[config.mk]
export PLATFORM = ihp-sg13g2
export DESIGN_NAME = sd_cmd_tx_ctrl_flat
export DESIGN_NICKNAME = d
export VERILOG_FILES = /design/src/rtl/sd_cmd_tx_ctrl_if.sv /design/src/rtl/sd_cmd_tx_ctrl.sv /design/src/flat_wrapper.sv
export SDC_FILE = /design/constraint.sdc
export NUM_CORES = 1
export LEC_CHECK = 0
export BUFFER_PORTS_ARGS = -buffer_cell sg13g2_buf_4
export CORE_MARGIN = 22
export CORE_UTILIZATION = 58
export CTS_BUF_LIST = sg13g2_buf_8
export CTS_CLUSTER_SIZE = 6
export DETAILED_ROUTE_END_ITERATION = 12
export PLACE_DENSITY = 0.9
export SLEW_MARGIN = 20
export SYNTH_ARGS = -nofsm -noshare
export SYNTH_HDL_FRONTEND = slang
export SYNTH_SLANG_ARGS = --single-unit
export TNS_END_PERCENT = 20
[constraint.sdc]
create_clock -name clk_i -period 2.1 [get_ports clk_i]
set_input_delay 0.105 -clock clk_i [delete_from_list [all_inputs] [get_ports clk_i]]
set_output_delay 0.105 -clock clk_i [all_outputs]
set_load 0.02 [all_outputs]
[src/rtl/sd_cmd_tx_ctrl_if.sv]
// Host-side command handshake between the command register logic and
// sd_cmd_tx_ctrl.
//   start_i      request to send a frame (sampled with ready_o)
//   ready_o      controller idle and able to accept
//   cmd_index_i  6-bit command index, captured on accept
//   cmd_arg_i    32-bit argument, captured on accept
//   done_o       one-cycle pulse coinciding with the end bit
// master: host side, slave: the controller.
interface sd_cmd_tx_ctrl_if;
  logic        start_i;
  logic        ready_o;
  logic [5:0]  cmd_index_i;
  logic [31:0] cmd_arg_i;
  logic        done_o;

  modport master (
    output start_i, cmd_index_i, cmd_arg_i,
    input  ready_o, done_o
  );

  modport slave (
    input  start_i, cmd_index_i, cmd_arg_i,
    output ready_o, done_o
  );
endinterface

[src/rtl/sd_cmd_tx_ctrl.sv]
// SD CMD-line frame transmitter. Sends one 48-bit command frame
// {start=0, tx=1, index[5:0], arg[31:0], crc7[6:0], end=1}, one bit per clk_i
// cycle, MSb first, and drives an external serial CRC7 generator: the 40
// header/argument bits are fed to it, then it is told to shift its result out.
//
// Ports:
//   clk_i        SD card clock, one CMD bit per cycle
//   rst_ni       synchronous active-low reset (shared with the CRC7 instance)
//   host         command handshake (sd_cmd_tx_ctrl_if.slave)
//   cmd_o        serial CMD data
//   cmd_oe_o     CMD pad output enable
//   crc_dat_o    serial data into the CRC7 generator
//   crc_shift_o  CRC7 generator shift-out select
//   crc_ser_i    CRC7 generator serial result (its registered MSb)
//   abort_i      (only with SDHCI_CMD_TX_ABORT_EN) abandon the frame in flight
//
// Parameter NCC_GAP (0..255): idle cycles with CMD released after the end bit.
//
// Build option: define SDHCI_CMD_TX_ABORT_EN to add abort_i. An abort during
// the header or CRC phase releases CMD on the next cycle, suppresses done_o,
// and flushes the CRC7 register with 7 zero shift-out cycles before the gap.
module sd_cmd_tx_ctrl #(
  parameter int unsigned NCC_GAP = 8
) (
  input  logic             clk_i,
  input  logic             rst_ni,
  sd_cmd_tx_ctrl_if.slave  host,
`ifdef SDHCI_CMD_TX_ABORT_EN
  input  logic             abort_i,
`endif
  output logic             cmd_o,
  output logic             cmd_oe_o,
  output logic             crc_dat_o,
  output logic             crc_shift_o,
  input  logic             crc_ser_i
);

  typedef enum logic [2:0] {
    S_IDLE,
    S_HDR,
    S_CRC,
    S_END,
    S_GAP,
    S_FLUSH
  } state_t;

  localparam logic [7:0] GAP_LOAD = 8'(NCC_GAP);

  state_t      state_q, state_d;
  // Bit counter covers the 40/7-cycle phases; the gap needs its own 8-bit
  // counter because NCC_GAP may exceed what 6 bits hold.
  logic [5:0]  bit_cnt_q, bit_cnt_d;
  logic [7:0]  gap_cnt_q, gap_cnt_d;
  logic [39:0] sreg_q, sreg_d;
  logic        abort_req;

`ifdef SDHCI_CMD_TX_ABORT_EN
  assign abort_req = abort_i;
`else
  assign abort_req = 1'b0;
`endif

  always_ff @(posedge clk_i) begin
    if (!rst_ni) begin
      state_q   <= S_IDLE;
      bit_cnt_q <= '0;
      gap_cnt_q <= '0;
      sreg_q    <= '0;
    end else begin
      state_q   <= state_d;
      bit_cnt_q <= bit_cnt_d;
      gap_cnt_q <= gap_cnt_d;
      sreg_q    <= sreg_d;
    end
  end

  always_comb begin
    state_d      = state_q;
    bit_cnt_d    = bit_cnt_q;
    gap_cnt_d    = gap_cnt_q;
    sreg_d       = sreg_q;
    host.ready_o = 1'b0;
    host.done_o  = 1'b0;
    cmd_o        = 1'b1;
    cmd_oe_o     = 1'b0;
    crc_dat_o    = 1'b0;
    crc_shift_o  = 1'b0;

    unique case (state_q)
      S_IDLE: begin
        host.ready_o = 1'b1;
        if (host.start_i) begin
          state_d   = S_HDR;
          bit_cnt_d = 6'd40;
          sreg_d    = {2'b01, host.cmd_index_i, host.cmd_arg_i};
        end
      end

      S_HDR: begin
        cmd_o     = sreg_q[39];
        cmd_oe_o  = 1'b1;
        crc_dat_o = sreg_q[39];
        sreg_d    = {sreg_q[38:0], 1'b0};
        if (abort_req) begin
          state_d   = S_FLUSH;
          bit_cnt_d = 6'd7;
        end else if (bit_cnt_q == 6'd1) begin
          state_d   = S_CRC;
          bit_cnt_d = 6'd7;
        end else begin
          bit_cnt_d = bit_cnt_q - 6'd1;
        end
      end

      S_CRC: begin
        // The generator's MSb is already registered, so it can go straight
        // to the pad in the same cycle the shift is requested.
        cmd_o       = crc_ser_i;
        cmd_oe_o    = 1'b1;
        crc_shift_o = 1'b1;
        if (abort_req) begin
          // Restarting the flush count leaves the CRC register all-zero
          // regardless of how many result bits were already shifted out.
          state_d   = S_FLUSH;
          bit_cnt_d = 6'd7;
        end else if (bit_cnt_q == 6'd1) begin
          state_d   = S_END;
          bit_cnt_d = '0;
        end else begin
          bit_cnt_d = bit_cnt_q - 6'd1;
        end
      end

      S_END: begin
        cmd_o       = 1'b1;
        cmd_oe_o    = 1'b1;
        host.done_o = 1'b1;
        if (GAP_LOAD != 8'd0) begin
          state_d   = S_GAP;
          gap_cnt_d = GAP_LOAD;
        end else begin
          state_d   = S_IDLE;
        end
      end

      S_GAP: begin
        if (gap_cnt_q == 8'd1) begin
          state_d   = S_IDLE;
          gap_cnt_d = '0;
        end else begin
          gap_cnt_d = gap_cnt_q - 8'd1;
        end
      end

      S_FLUSH: begin
        crc_shift_o = 1'b1;
        if (bit_cnt_q == 6'd1) begin
          bit_cnt_d = '0;
          if (GAP_LOAD != 8'd0) begin
            state_d   = S_GAP;
            gap_cnt_d = GAP_LOAD;
          end else begin
            state_d   = S_IDLE;
          end
        end else begin
          bit_cnt_d = bit_cnt_q - 6'd1;
        end
      end

      default: state_d = S_IDLE;
    endcase
  end

endmodule
[src/flat_wrapper.sv]
// flat-port wrapper written by rule: the top's interface ports become plain ports
module sd_cmd_tx_ctrl_flat 
#(
  parameter int unsigned NCC_GAP = 8
)
  (clk_i, rst_ni, cmd_o, cmd_oe_o, crc_dat_o, crc_shift_o, crc_ser_i, host_start_i, host_cmd_index_i, host_cmd_arg_i, host_ready_o, host_done_o);
  sd_cmd_tx_ctrl_if host_i ();
  input  logic clk_i;
  input  logic rst_ni;
  output logic cmd_o;
  output logic cmd_oe_o;
  output logic crc_dat_o;
  output logic crc_shift_o;
  input  logic crc_ser_i;
  input wire logic [$bits(host_i.start_i)-1:0] host_start_i;
  input wire logic [$bits(host_i.cmd_index_i)-1:0] host_cmd_index_i;
  input wire logic [$bits(host_i.cmd_arg_i)-1:0] host_cmd_arg_i;
  output wire logic [$bits(host_i.ready_o)-1:0] host_ready_o;
  output wire logic [$bits(host_i.done_o)-1:0] host_done_o;
  assign host_i.start_i = host_start_i;
  assign host_i.cmd_index_i = host_cmd_index_i;
  assign host_i.cmd_arg_i = host_cmd_arg_i;
  assign host_ready_o = host_i.ready_o;
  assign host_done_o = host_i.done_o;
  sd_cmd_tx_ctrl #(.NCC_GAP(NCC_GAP)) u_core (.clk_i(clk_i), .rst_ni(rst_ni), .host(host_i), .cmd_o(cmd_o), .cmd_oe_o(cmd_oe_o), .crc_dat_o(crc_dat_o), .crc_shift_o(crc_shift_o), .crc_ser_i(crc_ser_i));
endmodule
==> results.cfg, run 1 <==
[outcome]
status = finished, violations left
violations = fanout limit

[floorplan]
die_w_microns = 141
die_area_sq_mm = 0.0198
initial_core_util_pct = 59.7
rows = 25
core_area_sq_mm = 0.00912
nWellTaps = 0
die_y_microns = 141
io_pins = 48

[power_and_ir_drop]
power_switching_mw = 0.628
p_leak_nw = 192
ir_drop_v = 0.00484
power_frac_comb_pct = 14.4
seqPwrFrac_pct = 55.5
power.total_mw = 3.02
power_density_mw_per_mm2 = 443
clkPwrFrac_pct = 30.1
p_int_mw = 2.39
netSwitchingFraction_pct = 20.8

[logic_synthesis]
yosys.area.top_type = dfrbpq_1
netlist_area_sq_mm = 0.00544
synthSimpleGateAreaFrac_pct = 16.5
synthXorXnorAreaFrac_pct = 0
synth_cells = 330
synth_area_leaders = dfrbpq_1, a22oi_1, a21oi_1
ys_types = 32
seq_area_frac_synth_pct = 51.3
synth-seq-cells = 57
synth_compound_area_share_pct = 22.7
yosys-mux-area-fraction_pct = 0.334
avgSynthCellArea_sq_um = 16.5
synth_comb_area_leader = compound AO/OA/AOI/OAI gates
netlist.area_leader.share_pct = 51.3
ys_warn_count = 1

[sta]
period_share_pct = 72.6
setup_viol = 0
timing.fmax_mhz = 656
rsz0062_at_grt = false
tns_ns = 0
tightest_slew_ns = 0.318
fin_skew_ns = 0.00231
drv_fanout = 1
min_period_ns = 1.52
drv_slew = 0
slew_headroom_pct = 87.3
hold_viol = 0

[detailed_routing]
num_vias = 2786
dr.pass1.iters = 4
vias_per_cell = 6.03
drt_wl_total_microns = 10900
post_drt_wl_per_cell_microns = 23.5
ant_nets = 0
drtIter0Drc = 273
drc = 0

[clock_network]
clock_latency_ns = 0.22
cts_tree = built
hold_buffers = 0
post-cts-setup-buffers = 0
clk_pin_slew_ns = 0.03
clockRootBuffer = buf_8
clk_path_buf_depth = 2
post_cts_resized = 0
htreeDepth = 4
cts_made_buffers = 17
clock-sinks = 57

[global_route]
grt_pass1_vias = 2736
grt_overflow = 0
grt_max_degree = 17
track_usage_pct = 7.86
antenna_found_initial = 0
grt_pass1_wl_microns = 17100

[setup_path]
cp_cell_sequence = nor2b_2, buf_1, a22oi_1, buf_1, buf_1, nand2_1, a21oi_1
start_kind = flop
required_ns = 2.18
r2r_end = u_core.sreg_q[6]$_SDFFE_PN0P_
path_delay_family = buffers and inverters
worst_setup_path_end_kind = flop
crit_top_cell = buf_1
path_buf_inv = 3
crit_arrival_ns = 1.61
cp_slowest_cell = a22oi_1
cp_slowest_stage_delay_ns = 0.30
rr_worst_depth = 7
worst-r2r-setup-slack_ns = 0.58
crit_type = reg2reg
cp_max_fo = 8
r2r-start = u_core.state_q[0]$_SDFFE_PN0P_

[place]
dp_hpwl_microns = 8290
dp.cells = 438
gp_congestion = 0.493
io_buffers = 47

[hold_path]
hold_class = in2reg
hold_end = u_core.state_q[1]$_SDFFE_PN0P_
holdPathStages = 3
holdCritStartpoint = rst_ni

[cells_and_area]
multi_input_area_sq_mm = 0.00215
n_fill_cell = 384
area_delta_synth_final_pct = 25.3
drive_gt1_share_pct = 14.7
ff_latch_area_sq_mm = 0.00279
stdcell_count = 462
mostFrequentLayoutCells = dfrbpq_1, tiehi, buf_4
antennaDiodeCount = 0
fin_util_pct = 74.8
fin_nets = 499

[job]
drv_cap = 0
==> sequential cells by signal, summed over array words and instances, names as in the netlist <==
name,cells
u_core.gap_cnt_q,8
u_core.sreg_q,40
u_core.bit_cnt_q,6
u_core.state_q,3
==> worst min-delay path, stage by stage <==
cell and delay, ns:
buf_4 0.08, nand2_1 0.04, a21oi_1 0.03
==> synth_stat cells <==
master	number
dfrbpq_1	57
a21oi_1	46
nand2_1	45
a22oi_1	39
inv_1	22
o21ai_1	21
a221oi_1	11
nor2_1	11
buf_1	10
nand3_1	7
nor3_1	7
and2_1	6
buf_2	5
buf_8	5
nand2b_1	5
nand3b_1	4
nor2b_1	4
buf_4	3
nor4_1	3
or2_1	3
a21oi_2	2
and3_1	2
buf_16	2
or3_1	2
a21o_1	1
and4_1	1
mux2_1	1
nand4_1	1
nor2b_2	1
nor3_2	1
or4_1	1
tiehi	1
==> through the flow <==
stage	hold slack [ns]	worst slack [ns]	instance area [sq um]
after global routing	0.0476	0.472	6820
final	0.0615	0.576	6820
after detailed placement	0.287	0.666	6380
after global placement	0.282	0.716	6380
after floorplan	0.192	0.935	5850
after CTS	0.0505	0.585	6820
==> worst max-delay path by stage <==
stage                                         from                              to  slack (ns)  cells after the start
CTS                 u_core.state_q[0]$_SDFFE_PN0P_   u_core.sreg_q[6]$_SDFFE_PN0P_        0.59                      7
floorplan           u_core.state_q[2]$_SDFFE_PN0P_  u_core.sreg_q[30]$_SDFFE_PN0P_        0.94                      8
global placement    u_core.state_q[0]$_SDFFE_PN0P_   u_core.sreg_q[6]$_SDFFE_PN0P_        0.72                      7
detailed placement  u_core.state_q[0]$_SDFFE_PN0P_  u_core.sreg_q[14]$_SDFFE_PN0P_        0.67                      7
global route        u_core.state_q[0]$_SDFFE_PN0P_   u_core.sreg_q[6]$_SDFFE_PN0P_        0.47                      7
finish              u_core.state_q[0]$_SDFFE_PN0P_   u_core.sreg_q[6]$_SDFFE_PN0P_        0.58                      7
==> layer usage <==
layer / share of wire [%] / up-vias / wire [microns] / GRT usage (%)
Metal3: 38 / 130 / 4150 / 10.8
Metal2: 56 / 1223 / 6070 / 21.9
Metal1: - / 1425 / - / -
Metal4: 5.6 / 8 / 610 / 0.214
Metal5: 0.39 / - / 42 / 0
==> area by class of cell <==
type                            count  area share (%)
Sequential cell                    57            41.0
Inverter                           22            1.76
Multi-Input combinational cell    225            31.6
Clock inverter                      7           0.559
Timing Repair Buffer               77            13.2
Clock buffer                       17            5.88
Tie cell                           57            6.07
==> logic make-up (layout without fill, tap and decap cells) <==
kind of cell,count (synthesis),after routing
AND/OR/NAND/NOR,104,104
multiplexers,1,1
other,1,57
AO/OA/AOI/OAI,120,120
flip-flops,57,57
buffers and inverters,47,123
==> power by group through the flow <==
stage | registers (mW) | logic (mW) | clock network (mW)
after global placement | 1.68 | 0.401 | 0
after global routing | 1.68 | 0.483 | 0.970
final | 1.68 | 0.434 | 0.911
after detailed placement | 1.69 | 0.420 | 0
after floorplan | 1.67 | 0.330 | 0
after CTS | 1.68 | 0.428 | 0.924
Note: power is estimated with default switching activity, not from simulation.
==> inputs of run 2 (changes only) <==
--- a/config.mk
+++ b/config.mk
@@ -7,11 +7,11 @@
 export LEC_CHECK = 0
 export BUFFER_PORTS_ARGS = -buffer_cell sg13g2_buf_4
 export CORE_MARGIN = 22
-export CORE_UTILIZATION = 58
+export CORE_UTILIZATION = 53
 export CTS_BUF_LIST = sg13g2_buf_8
 export CTS_CLUSTER_SIZE = 6
 export DETAILED_ROUTE_END_ITERATION = 12
-export PLACE_DENSITY = 0.9
+export PLACE_DENSITY = 0.87
 export SLEW_MARGIN = 20
 export SYNTH_ARGS = -nofsm -noshare
 export SYNTH_HDL_FRONTEND = slang
==> constraint.sdc (replaced) <==
create_clock -name clk_i -period 1.37 [get_ports clk_i]
set_input_delay 0.0685 -clock clk_i [delete_from_list [all_inputs] [get_ports clk_i]]
set_output_delay 0.0685 -clock clk_i [all_outputs]
set_load 0.02 [all_outputs]
==> run 2 against run 1 <==
- the run still ends with fanout limit unresolved
- critical path depth fell by 2
- non-clock buffer count rose by 6
- clock skew rose by 0.0033 ns
- die area rose by 6.4%
- critical path type is now reg2out
- worst hold slack got worse by 0.040 ns
- combinational power rose by 57%
- sequential cell count did not move
- count of clock-buffer cells in the layout did not move
- via count fell by 1.0%
- largest power group unchanged
==> results.cfg, run 2 (synthesis gave the netlist of run 1 again) <==
[sta]
tightest_slew_ns = 0.333
tns_ns = 0
timing.fmax_mhz = 831
fin_skew_ns = 0.00558
drv_fanout = 1
period_share_pct = 87.8
min_period_ns = 1.20
whs_ns = 0.0211
hold_viol = 0
drv_slew = 0
rsz0062_at_grt = false
fin_ws_ns = 0.167
setup_viol = 0
slew_headroom_pct = 86.7

[setup_path]
required_ns = 1.30
worst-r2r-setup-slack_ns = 0.17
crit_arrival_ns = 1.13
crit_type = reg2out
rr_worst_depth = 7
r2r_end = u_core.sreg_q[6]$_SDFFE_PN0P_
worst_setup_path_end_kind = output port
start_kind = flop
crit_path_start = u_core.state_q[2]$_SDFFE_PN0P_
r2r-start = u_core.state_q[0]$_SDFFE_PN0P_
cp_max_fo = 8

[floorplan]
die_area_sq_mm = 0.0211
io_pins = 48
die_y_microns = 145
die_w_microns = 145
nWellTaps = 0
core_area_sq_mm = 0.00991
initial_core_util_pct = 54.9
rows = 26

[cells_and_area]
largest-register = u_core.sreg_q
antennaDiodeCount = 0
largest_register_ffs = 40
stdcell_count = 468
fin_util_pct = 69.6
fin_area_sq_mm = 0.00690
reg_top3 = u_core.sreg_q (40), u_core.gap_cnt_q (8), u_core.bit_cnt_q (6)
drive_gt1_share_pct = 15.8
mostFrequentLayoutCells = dfrbpq_1, tiehi, buf_4
fin_nets = 505
area_delta_synth_final_pct = 26.7
n_fill_cell = 481

[detailed_routing]
dr.pass1.iters = 4
wl_metal3_microns = 4130
drtIter0Drc = 194
drt-metal2-wl_microns = 6080
post_drt_wl_per_cell_microns = 22.9
vias_per_cell = 5.89
drt_wl_total_microns = 10700
ant_nets = 0
metal4_length_microns = 479
num_vias = 2757
drc = 0

[global_route]
grt_pass1_wl_microns = 17200
grt_max_degree = 17
track_usage_pct = 7.14
antenna_found_initial = 0
grt_overflow = 0
grt_pass1_vias = 2692

[clock_network]
hold_buffers = 0
cts_made_buffers = 17
htreeDepth = 4
cts_tree = built
clockRootBuffer = buf_8
clock_latency_ns = 0.22
clock-sinks = 57
clk_path_buf_depth = 2
clk_pin_slew_ns = 0.03

[power_and_ir_drop]
power_switching_mw = 0.968
ir_drop_v = 0.00866
power.total_mw = 4.66
p_leak_nw = 231
seqPwrFrac_pct = 55.2
p_int_mw = 3.69
netSwitchingFraction_pct = 20.8
power_frac_comb_pct = 14.6
clkPwrFrac_pct = 30.2
power_density_mw_per_mm2 = 676

[place]
postPlaceCellArea_sq_mm = 0.00644
dp_hpwl_microns = 8090
io_buffers = 47
preCtsSetupSlack_ns = 0.145
dp.cells = 442
gp_congestion = 0.503

[hold_path]
hold_end = u_core.sreg_q[36]$_SDFFE_PN0P_
holdCritStartpoint = host_cmd_index_i[4]
holdPathStages = 3
hold_class = in2reg

[outcome]
status = finished, violations left
violations = fanout limit

[job]
drv_cap = 0
run 2: changes by cell type in the layout (fill, tap and decap cells not counted):
cell	before	now
buf_4	47	49
buf_8	17	18
buf_2	0	3
run 2: layout make-up:
type / instances / area [sq um] / area share, %
flip-flops and latches: 57 / 2790 / 40.5
multi-input cells: 225 / 2150 / 31.2
repair buffers: 83 / 980 / 14.2
tie cells: 57 / 414 / 6.00
clock buffers: 17 / 401 / 5.81
inverters: 22 / 120 / 1.74
clock inverters: 7 / 38.1 / 0.552
run 2: critical path, stage by stage (launching register included):
cell and delay (ns):
dfrbpq_1 0.24, inv_1 0.16, and2_1 0.13, buf_1 0.14, and2_1 0.13, buf_4 0.10
run 2: routing by layer:
metal   up-vias  share of wire (%)  global-route usage, %
Metal1     1445                  -                      -
Metal2     1209                 57                   20.5
Metal3      101                 39                   9.51
Metal4        2                4.5                      0
Metal5        -               0.12                      0
run 2: worst max-delay path by stage:
stage                                             endpoint  slack, ns  cells past startpoint
after floorplan             u_core.sreg_q[30]$_SDFFE_PN0P_       0.21                      8
final                                            crc_dat_o       0.17                      5
after global routing                             crc_dat_o       0.07                      5
after global placement    u_core.gap_cnt_q[7]$_SDFFE_PN0P_       0.21                      4
after detailed placement  u_core.gap_cnt_q[7]$_SDFFE_PN0P_       0.15                      4
after CTS                 u_core.gap_cnt_q[7]$_SDFFE_PN0P_       0.11                      4
run 2: timing repair:
item | CTS | global route
hold endpoints to repair | 0 | 0
setup endpoints to repair | 0 | 1
setup buffers | 0 | 2
gates resized for setup | 0 | 0
run 2: power groups by stage:
stage                     Combinational [mW]  Clock (mW)  Sequential (mW)
after global routing                   0.753        1.50             2.58
after CTS                              0.677        1.43             2.57
after global placement                 0.642           0             2.58
after floorplan                        0.506           0             2.56
after detailed placement               0.667           0             2.59
final                                  0.681        1.41             2.57
==> inputs of run 3 (changes only) <==
--- a/config.mk
+++ b/config.mk
@@ -5,13 +5,14 @@
 export SDC_FILE = /design/constraint.sdc
 export NUM_CORES = 1
 export LEC_CHECK = 0
-export BUFFER_PORTS_ARGS = -buffer_cell sg13g2_buf_4
 export CORE_MARGIN = 22
-export CORE_UTILIZATION = 53
+export CORE_UTILIZATION = 57
 export CTS_BUF_LIST = sg13g2_buf_8
+export CTS_CLUSTER_DIAMETER = 80
 export CTS_CLUSTER_SIZE = 6
 export DETAILED_ROUTE_END_ITERATION = 12
-export PLACE_DENSITY = 0.87
+export DONT_BUFFER_PORTS = 1
+export PLACE_DENSITY = 0.86
 export SLEW_MARGIN = 20
 export SYNTH_ARGS = -nofsm -noshare
 export SYNTH_HDL_FRONTEND = slang
==> run 3 against run 2 <==
- the flow still finishes with violations (fanout limit)
- combinational power decreased by 4.0%
- design area decreased by 3.0%
- setup slack got worse by 0.076 ns
- maximum frequency decreased by 6.0%
- non-clock buffer count decreased by 18
- first-iteration DRC count decreased by 4.1%
- critical path depth increased by 2
- sequential power about the same
- power decreased by 0.71%
- count of clock-buffer cells in the layout unchanged
- wire length increased by 2.1%
==> results.cfg, run 3 (synthesis gave the netlist of run 1 again) <==
[hold_path]
hold_class = in2reg

[setup_path]
cp_slowest_stage_delay_ns = 0.39
start_kind = input port
cp_max_fo = 8
required_ns = 1.46
cp_slowest_cell = dlygate4sd3_1
crit_top_cell = buf_1
path_buf_inv = 6
crit_type = in2reg
path_delay_family = buffers and inverters
cp_cell_sequence = dlygate4sd3_1, buf_1, buf_2, inv_1, buf_1, buf_1, a21oi_1
crit_arrival_ns = 1.37
worst_setup_path_end_kind = flop

[place]
gp_congestion = 0.494
dp.cells = 392
dp_hpwl_microns = 7820
io_buffers = 0

[global_route]
antenna_found_initial = 0
grt_max_degree = 18
grt_overflow = 0
grt_pass1_vias = 2735
grt_pass1_wl_microns = 16900
track_usage_pct = 7.75

[cells_and_area]
ff_latch_area_sq_mm = 0.00279
stdcell_count = 450
largest-register = u_core.sreg_q
fin_nets = 487
area_delta_synth_final_pct = 23.0
multi_input_area_sq_mm = 0.00215
mostFrequentLayoutCells = dfrbpq_1, tiehi, a21oi_1
drive_gt1_share_pct = 6.00
largest_register_ffs = 40
antennaDiodeCount = 0
reg_top3 = u_core.sreg_q (40), u_core.gap_cnt_q (8), u_core.bit_cnt_q (6)
fin_util_pct = 72.7
n_fill_cell = 426

[floorplan]
nWellTaps = 0
core_area_sq_mm = 0.00921
die_w_microns = 142
die_y_microns = 142
die_area_sq_mm = 0.0201
rows = 25
initial_core_util_pct = 59.1
io_pins = 48

[outcome]
status = finished, violations left
violations = fanout limit

[sta]
timing.fmax_mhz = 781
tns_ns = 0
setup_viol = 0
slew_headroom_pct = 87.8
rsz0062_at_grt = false
min_period_ns = 1.28
tightest_slew_ns = 0.306
whs_ns = 0.00107
drv_slew = 0
fin_skew_ns = 0.00499
drv_fanout = 1
hold_viol = 0
period_share_pct = 93.4

[clock_network]
cts_tree = built
clock-sinks = 57
clock_latency_ns = 0.22
clockRootBuffer = buf_8
clk_path_buf_depth = 2
htreeDepth = 4
cts_made_buffers = 17
clk_pin_slew_ns = 0.03

[job]
drv_cap = 0

[power_and_ir_drop]
p_leak_nw = 198
ir_drop_v = 0.00939
power_density_mw_per_mm2 = 691

[detailed_routing]
ant_nets = 0
drt_wl_total_microns = 10900
num_vias = 2727
vias_per_cell = 6.06
drtIter0Drc = 186
drc = 0
post_drt_wl_per_cell_microns = 24.3
dr.pass1.iters = 4
run 3: cell types whose count changed in the layout (fill, tap and decap cells not counted):
cell	before	now
and2_1	6	5
buf_4	49	1
dlygate4sd3_1	0	30
and2_2	0	1
run 3: routing by layer:
metal	wire length (microns)	vias up	global-route usage, %
Metal1	-	1401	-
Metal2	5920	1232	20.5
Metal3	4510	91	11.4
Metal4	490	3	0.259
Metal5	7	-	0
run 3: metrics by stage:
stage | total power, mW | worst slack (ns) | cell area [sq um]
after floorplan | 3.07 | 0.205 | 5850
after global placement | 3.13 | 0.194 | 5730
after detailed placement | 3.16 | 0.130 | 5730
after CTS | 4.62 | 0.0738 | 6620
after global routing | 4.80 | 0.00934 | 6690
final | 4.63 | 0.0902 | 6690
run 3: worst paths after layout:
path,endpoint,start,slack (ns),cells past startpoint
setup / recovery,u_core.sreg_q[2]$_SDFFE_PN0P_,rst_ni,0.09,7
hold / removal,u_core.sreg_q[15]$_SDFFE_PN0P_,host_cmd_arg_i[15],0.001,2
setup reg to reg,u_core.gap_cnt_q[7]$_SDFFE_PN0P_,u_core.state_q[2]$_SDFFE_PN0P_,0.16,5
hold reg to reg,u_core.sreg_q[39]$_SDFFE_PN0P_,u_core.sreg_q[38]$_SDFFE_PN0P_,0.29,2
run 3: repair_timing:
action / CTS / global route
resized for setup: 0 / 2
setup endpoints to repair: 0 / 24
setup buffers: 0 / 2
hold buffers: 28 / 2
endpoints found under the hold margin: 36 / 2
run 3: area by class of cell:
cell class	count	share of cell area [%]
Tie cell	57	6.18
Clock buffer	17	5.99
Timing Repair Buffer	65	11.6
Sequential cell	57	41.7
Clock inverter	7	0.569
Inverter	22	1.79
Multi-Input combinational cell	225	32.2
run 3: report_power, final:
part           internal, mW  switching [mW]
logic                 0.260           0.394
clock network         0.914           0.488
registers              2.49          0.0768
